**src/rtl/mem_line_responder.sv**
```systemverilog
// Cache-line responder: splits a WORD_W*WORDS line into word beats on the physical
// memory bus, reassembles read beats, and pulses mem_resp once the line completes.
module mem_line_responder #(
  parameter int WORD_W = 16,
  parameter int WORDS  = 8,
  parameter int OFFS_W = 4
) (
  input  logic                     clk,
  input  logic                     reset,
  input  logic                     mem_read,
  input  logic                     mem_write,
  input  logic [15:0]              mem_address,
  input  logic [WORD_W*WORDS-1:0]  mem_wdata,
  output logic [WORD_W*WORDS-1:0]  mem_rdata,
  output logic                     mem_resp,
  output logic                     pmem_read,
  output logic                     pmem_write,
  output logic [15:0]              pmem_address,
  output logic [WORD_W-1:0]        pmem_wdata,
  input  logic [WORD_W-1:0]        pmem_rdata,
  input  logic                     pmem_resp
);

  localparam int          LINE_W     = WORD_W * WORDS;
  localparam int          BEAT_W     = $clog2(WORDS);
  localparam logic [15:0] WORD_BYTES = 16'(WORD_W / 8);
  localparam logic [15:0] OFFS_MASK  = 16'((1 << OFFS_W) - 1);

  typedef enum logic [1:0] {
    IDLE       = 2'd0,
    READ_BEAT  = 2'd1,
    WRITE_BEAT = 2'd2,
    RESPOND    = 2'd3
  } state_t;

  state_t              state, state_nxt;
  logic [BEAT_W-1:0]   beat;
  logic [15:0]         line_base;
  logic [LINE_W-1:0]   wbuf;
  logic [LINE_W-1:0]   rbuf;
  logic                accept_rd, accept_wr;
  logic                beat_done, last_beat;

  assign last_beat    = (beat == BEAT_W'(WORDS - 1));
  assign beat_done    = pmem_resp && ((state == READ_BEAT) || (state == WRITE_BEAT));
  assign pmem_address = line_base + (16'(beat) * WORD_BYTES);
  assign pmem_wdata   = wbuf[beat*WORD_W +: WORD_W];
  assign mem_rdata    = rbuf;

  always_ff @(posedge clk or posedge reset) begin
    if (reset) state <= IDLE;
    else       state <= state_nxt;
  end

  // Read has priority; a write still held after the read line is picked up on the next IDLE pass.
  always_comb begin
    state_nxt  = state;
    accept_rd  = 1'b0;
    accept_wr  = 1'b0;
    mem_resp   = 1'b0;
    pmem_read  = 1'b0;
    pmem_write = 1'b0;
    case (state)
      IDLE: begin
        if (mem_read) begin
          accept_rd = 1'b1;
          state_nxt = READ_BEAT;
        end else if (mem_write) begin
          accept_wr = 1'b1;
          state_nxt = WRITE_BEAT;
        end
      end
      READ_BEAT: begin
        pmem_read = 1'b1;
        if (pmem_resp && last_beat) state_nxt = RESPOND;
      end
      WRITE_BEAT: begin
        pmem_write = 1'b1;
        if (pmem_resp && last_beat) state_nxt = RESPOND;
      end
      RESPOND: begin
        mem_resp  = 1'b1;
        state_nxt = IDLE;
      end
      default: state_nxt = IDLE;
    endcase
  end

  // Request fields are captured once at acceptance; later changes on the request side are ignored.
  always_ff @(posedge clk or posedge reset) begin
    if (reset) begin
      beat      <= '0;
      line_base <= '0;
      wbuf      <= '0;
      rbuf      <= '0;
    end else begin
      if (accept_rd || accept_wr) begin
        line_base <= mem_address & ~OFFS_MASK;
        beat      <= '0;
      end
      if (accept_wr) wbuf <= mem_wdata;
      if (beat_done) begin
        if (state == READ_BEAT) rbuf[beat*WORD_W +: WORD_W] <= pmem_rdata;
        beat <= last_beat ? '0 : beat + 1'b1;
      end
    end
  end

endmodule

```
**config.mk**
```make
export PLATFORM = ihp-sg13g2
export DESIGN_NAME = mem_line_responder
export DESIGN_NICKNAME = d
export VERILOG_FILES = /design/src/rtl/mem_line_responder.sv
export SDC_FILE = /design/constraint.sdc
export NUM_CORES = 1
export LEC_CHECK = 0
export ABC_AREA = 1
export ABC_CLOCK_PERIOD_IN_PS = 5400
export BUFFER_PORTS_ARGS = -buffer_cell sg13g2_buf_2
export CAP_MARGIN = 40
export CORE_MARGIN = 30
export CORE_UTILIZATION = 48
export DETAILED_ROUTE_END_ITERATION = 16
export GPL_ROUTABILITY_DRIVEN = 0
export PLACE_DENSITY = 0.8
export SLEW_MARGIN = 20
export SYNTH_ARGS = -nofsm -noshare
export SYNTH_HDL_FRONTEND = slang
export SYNTH_SLANG_ARGS = --single-unit
```
**constraint.sdc**
```tcl
create_clock -name clk -period 5.4 [get_ports clk]
set_input_delay 0.54 -clock clk [delete_from_list [all_inputs] [get_ports clk]]
set_output_delay 0.54 -clock clk [all_outputs]
set_load 0.02 [all_outputs]
```
==> flow_summary.toml, run 1 <==
[clock_network]
cts_setup_buffers = 0
cts_buffer_depth = 3
clockRootBuffer = "buf_8"
post_cts_resized = 0
clk_pin_slew_worst_paths_ns = 0.03
cts.sinks = 273
cts_max_level = 3
cts_tree = "done"
insertion_delay_ns = 0.30
numCtsBuffers = 44
holdBufCountCts = 0

[final_layout]
drive_above_1_share_pct = 25.9
final_cell_mix = "buf_2, dfrbpq_1, nand2_1"
syn2layout_area_growth_pct = 22.7
final_common_cell = "buf_2"
nets = 1619
num_antenna_cells = 0

[sta]
max_slew_margin_pct = 82.6
rsz0062_at_grt = "false"
hold_violations = 0
setup_viol = 0
tns_ns = 0
fin_worst_skew_ns = 0.00649
maxSlewViolCount = 0
timing.final.crit_period_ns = 2.53
drv_fanout = 0
worst_slew_pin_slew_ns = 0.436
period_share_pct = 46.9
clock.fmax_mhz = 395

[yosys]
syn_nets = 1200
synth_cell_types = 23
synth_top_cell_area_share_pct = 62.9
synthesis.area_mm2 = 0.0213
ys_warn_count = 1
avgSynthCellArea_um2 = 20.6
synth-seq-cells = 273
yosysSeqAreaShare_pct = 62.9
synthTopCellsByArea = "dfrbpq_1, mux2_1, nand2_1, o21ai_1, buf_8"
syn_inst = 1035
synth_area_leader_cell = "dfrbpq_1"

[outcome]
status = "finished clean"

[grt]
grt_max_degree = 9
grt_pass1_vias = 9297
grt_pass1_wl_um = 74800
grt-ovfl-total = 0
gr-usage-all-layers_pct = 9.20
antenna_found_initial = 0

[pwr]
p_int_mw = 6.02
power_mw = 8.07
swShare_pct = 25.3
p_comb_share_pct = 24.5
ir_drop_mv = 4.19
pwr-share-seq_pct = 52.9
p_clk_share_pct = 22.5
p_sw_mw = 2.04
leakagePower_nw = 1320
power.density_mw_per_mm2 = 309

[route]
dr_wl_metal3_um = 23500
wl_per_cell_um = 36.3
drtIter0Drc = 502
wirelength_um = 52900
wl_metal2_um = 26500
ant_nets = 0
route.vias.total = 9138
drtPass1Iterations = 4
viasPerCell = 6.26
dr_wl_metal4_um = 2850
drc = 0

[hold_path]
min_path_type = "flip-flop to flip-flop"

[critical_path]
max_stage_delay_ns = 0.33
crit_arrival_ns = 1.99
cp_slowest_cell = "nand2_1"
path_cells = "nand2_1 > inv_2 > buf_1 > buf_1 > a22oi_1 > nor2b_1 > nor2_1 > buf_2"
critPathMaxFanout = 8
r2r_slack_ns = 3.30
required_ns = 4.86
critPathLaunchType = "flip-flop"
critical_path_class = "flip-flop to output pin"
crit_path_frequent_cell = "buf_1"
worst_setup_path_end_kind = "output pin"

[placement]
dp_hpwl_um = 42200
port-buffer-count = 322

[die]
row_count = 55
fp.coreArea_mm2 = 0.0437
start_util_pct = 48.7
die-area_mm2 = 0.0732
tapCellCount = 0
ioPinCount = 328
die_w_um = 271
fp.dieH_um = 271

[job]
cap_violations = 0
==> layer usage <==
metal	track usage, %	up-vias	part of all wire (%)
Metal1	-	4519	-
Metal2	22.3	4342	50
Metal3	14.7	275	45
Metal4	0.677	2	5.4
Metal5	0	-	0.025
==> final cells by class <==
type	instances	area, um^2
inverter	40	225
multi-input combinational	652	6620
timing repair buffer	442	3790
clock buffer	50	2070
clock inverter	1	5.44
tie	1	7.26
fill	2110	17600
sequential	273	13400
==> logic make-up after synthesis <==
group | count (synthesis) | synth area share (%)
AOI/OAI and AO/OA | 190 | 8.15
and+or+nand+nor | 335 | 12.1
muxes | 126 | 10.7
DFF | 273 | 62.9
xor gates and xnor gates | 1 | 0.0682
other | 1 | 0.0341
buffers and inverters | 109 | 5.99
==> state kept, by name, summed over array words and instances, names as in the netlist <==
name,count
state,2
line_base,12
beat,3
mem_rdata,128
wbuf,128
==> path summary, 6_finish.rpt <==
check	startpoint	to	cells after the start
worst min register to register	mem_rdata[105]$_DFFE_PP0P_	mem_rdata[105]$_DFFE_PP0P_	2
max in group asynchronous	reset	mem_rdata[121]$_DFFE_PP0P_	7
worst max register to register	state[0]$_DFFE_PP0P_	wbuf[10]$_DFFE_PP0P_	8
worst max-delay path	beat[0]$_DFFE_PP0P_	pmem_wdata[7]	8
worst min-delay path	mem_rdata[105]$_DFFE_PP0P_	mem_rdata[105]$_DFFE_PP0P_	2
min in group asynchronous	reset	mem_rdata[3]$_DFFE_PP0P_	2
==> synthesized netlist by cell type (all sizes together) <==
cell type / count
a22oi: 6
nor2: 40
a21oi: 39
mux2: 126
xor2: 1
nand2: 224
nor3: 5
o21ai: 145
dfrbpq: 273
buf: 69
inv: 40
nor2b: 31
nand3: 34
tielo: 1
nand3b: 1
==> critical path, delay by kind of cell, from the launching register on <==
kind                   cells  cell delay (ns)
AND/OR/NAND/NOR            3             0.55
flip-flops                 1             0.25
AO/OA/AOI/OAI              1             0.11
buffers and inverters      4             0.80
==> power groups by stage <==
stage / sequential (mW) / combinational, mW / clock (mW)
after detailed placement: 4.28 / 1.98 / 0
final: 4.27 / 1.98 / 1.82
after CTS: 4.27 / 2.00 / 1.82
after floorplan: 4.46 / 1.04 / 0
after global placement: 4.26 / 1.94 / 0
after global routing: 4.33 / 2.15 / 1.89
==> stage by stage <==
step           cells  worst slack, ns  util (%)  hold slack [ns]  instance area [um^2]
4_1_cts         1459             2.83      59.7            0.288                 26100
2_1_floorplan   1035           0.0433         -            0.266                 21300
5_1_grt         1459             2.66      59.7            0.299                 26100
3_3_place_gp    1408             3.04      54.9            0.277                 24000
6_report        1459             2.87      59.7            0.285                 26100
3_5_place_dp    1408             3.00      54.9            0.280                 24000
(Power assumes the default switching activity.)
==> run 2, diff against run 1 <==
--- a/config.mk
+++ b/config.mk
@@ -5,8 +5,8 @@
 export SDC_FILE = /design/constraint.sdc
 export NUM_CORES = 1
 export LEC_CHECK = 0
-export ABC_AREA = 1
-export ABC_CLOCK_PERIOD_IN_PS = 5400
+export ABC_AREA = 0
+export ABC_CLOCK_PERIOD_IN_PS = 2300
 export BUFFER_PORTS_ARGS = -buffer_cell sg13g2_buf_2
 export CAP_MARGIN = 40
 export CORE_MARGIN = 30
==> constraint.sdc (replaced) <==
create_clock -name clk -period 2.3 [get_ports clk]
set_input_delay 0.23 -clock clk [delete_from_list [all_inputs] [get_ports clk]]
set_output_delay 0.23 -clock clk [all_outputs]
set_load 0.02 [all_outputs]
==> flow_summary.toml, run 2 <==
[route]
drc = 0
route.vias.total = 6830
drtIter0Drc = 324
viasPerCell = 6.15
ant_nets = 0
drtPass1Iterations = 4
wirelength_um = 47700
wl_per_cell_um = 43.0

[die]
fp.coreArea_mm2 = 0.0437
tapCellCount = 0
die_w_um = 271
fp.dieH_um = 271
start_util_pct = 48.9
row_count = 55
die-area_mm2 = 0.0734
ioPinCount = 328

[clock_network]
post_cts_resized = 0
clk_pin_slew_worst_paths_ns = 0.03
cts_setup_buffers = 0
insertion_delay_ns = 0.31
clockRootBuffer = "buf_8"
cts_tree = "done"
numCtsBuffers = 44
holdBufCountCts = 0
cts_max_level = 3
cts.sinks = 273
cts_buffer_depth = 3

[pwr]
power.density_mw_per_mm2 = 775
leakagePower_nw = 1340
ir_drop_mv = 8.44

[hold_path]
hold_path_end = "wbuf[85]$_DFFE_PP0P_"
holdPathStages = 2
hp-start = "mem_wdata[85]"
min_path_type = "input port to flip-flop"

[placement]
port-buffer-count = 322
dp_hpwl_um = 38500
pre_cts_ws_ns = 0.497

[critical_path]
r2r_cells = 5
r2r-end = "mem_rdata[73]$_DFFE_PP0P_"
worst_setup_path_end_kind = "output pin"
critical_path_class = "flip-flop to output pin"
critical_path.startpoint = "beat[1]$_DFFE_PP0P_"
critPathMaxFanout = 8
crit_arrival_ns = 1.78
required_ns = 2.07
critPathLaunchType = "flip-flop"
r2r_slack_ns = 0.58
r2r_start = "state[1]$_DFFE_PP0P_"

[yosys]
synth_common_cells = "mux2_1, dfrbpq_1, buf_4, mux4_1, buf_8"
synth-seq-cells = 273
synthesis.area_mm2 = 0.0214
syn_nets = 864
ys.flop_type = "dfrbpq_1"
ys_warn_count = 1
synthTopCellsByArea = "dfrbpq_1, mux2_1, mux4_1, buf_4, buf_8"
synth_area_leader_cell = "dfrbpq_1"
yosysSeqAreaShare_pct = 62.6
synth_cell_types = 29
avgSynthCellArea_um2 = 30.5
yosysMostFrequentCell = "mux2_1"
syn_inst = 699
synth_top_cell_area_share_pct = 62.6

[sta]
timing.final.crit_period_ns = 2.01
fin_worst_skew_ns = 0.00922
max_slew_margin_pct = 69.7
rsz0062_at_grt = "false"
hold_violations = 0
maxSlewViolCount = 0
worst_slew_pin_slew_ns = 0.760
drv_fanout = 0
tns_ns = 0
setup_ws_ns = 0.290
setup_viol = 0
clock.fmax_mhz = 498
period_share_pct = 87.4

[grt]
grt_pass1_wl_um = 66500
antenna_found_initial = 0
grt-ovfl-total = 0
grt_pass1_vias = 7610
grt_max_degree = 9
gr-usage-all-layers_pct = 8.31

[final_layout]
nets = 1270
final_cell_mix = "buf_2, mux2_1, dfrbpq_1"
syn2layout_area_growth_pct = 21.8
drive_above_1_share_pct = 35.2
num_antenna_cells = 0
final_common_cell = "buf_2"

[job]
cap_violations = 0

[outcome]
status = "finished clean"
run 2: changes by cell type after synthesis, moves of 6 or more:
cell     previous run  this run
a21oi_1            39         0
buf_2              17         5
buf_4              24        32
buf_8              21        13
inv_1              38         7
mux2_1            126       279
mux2_2              0         6
mux4_1              0        32
nand2_1           222         4
nand3_1            34         0
nor2_1             39         0
nor2b_1            31         1
o21ai_1           145         1
run 2: layout make-up:
type / instances / area (um^2)
fill: 2005 / 17700
clock buffer: 50 / 2070
multi-input combinational: 353 / 6820
inverter: 7 / 43.5
sequential: 273 / 13400
clock inverter: 1 / 5.44
tie: 1 / 7.26
timing repair buffer: 425 / 3690
run 2: through the flow:
| step | utilization [%] | power [mW] | instances | cell area [um^2] | hold slack (ns) |
|---|---|---|---|---|---|
| after global routing | 59.5 | 20.9 | 1110 | 26000 | 0.0789 |
| after global placement | 54.8 | 15.9 | 1059 | 23900 | 0.307 |
| final | 59.5 | 20.2 | 1110 | 26000 | 0.119 |
| after detailed placement | 54.8 | 16.0 | 1059 | 23900 | 0.308 |
| after floorplan | - | 14.0 | 699 | 21400 | 0.299 |
| after CTS | 59.5 | 20.3 | 1110 | 26000 | 0.0895 |
run 2: critical path, cell delays in order, from the launching register on:
cell and delay [ns]:
dfrbpq_1 0.26, buf_1 0.25, buf_1 0.38, buf_1 0.21
mux4_1 0.16, mux2_1 0.12, buf_2 0.11
run 2: report_power, final:
group	switching, mW	internal, mW	total, mW
clock network	1.41	2.87	4.28
logic	2.60	2.97	5.57
registers	0.790	9.53	10.3
total	4.80	15.4	20.2
run 2: how the worst max path moves through the flow:
stage,slack (ns),cells past startpoint,to
floorplan,0.67,1,beat[0]$_DFFE_PP0P_
global placement,0.54,5,mem_rdata[68]$_DFFE_PP0P_
detailed placement,0.50,5,mem_rdata[65]$_DFFE_PP0P_
CTS,0.21,6,pmem_wdata[5]
global route,0.10,6,pmem_wdata[5]
finish,0.29,6,pmem_wdata[5]
run 2: cells by family (layout without fill, tap and decap cells):
| family | Yosys count | count (layout) | synth area share, % |
|---|---|---|---|
| AO/OA/AOI/OAI | 6 | 6 | 0.340 |
| AND/OR/NAND/NOR | 29 | 29 | 1.54 |
| other | 1 | 1 | 0.0340 |
| multiplexers | 317 | 317 | 30.0 |
| buffers and inverters | 72 | 483 | 5.40 |
| XOR/XNOR | 1 | 1 | 0.0680 |
| flip-flops | 273 | 273 | 62.6 |
run 2: metal layers:
metal	routed length (um)	share of wire (%)	vias to the layer above	GRT usage (%)
Metal1	-	-	3598	-
Metal4	203	0.43	0	0
Metal2	24500	51	3199	19.3
Metal3	23000	48	33	14.4
Metal5	0	0	-	0
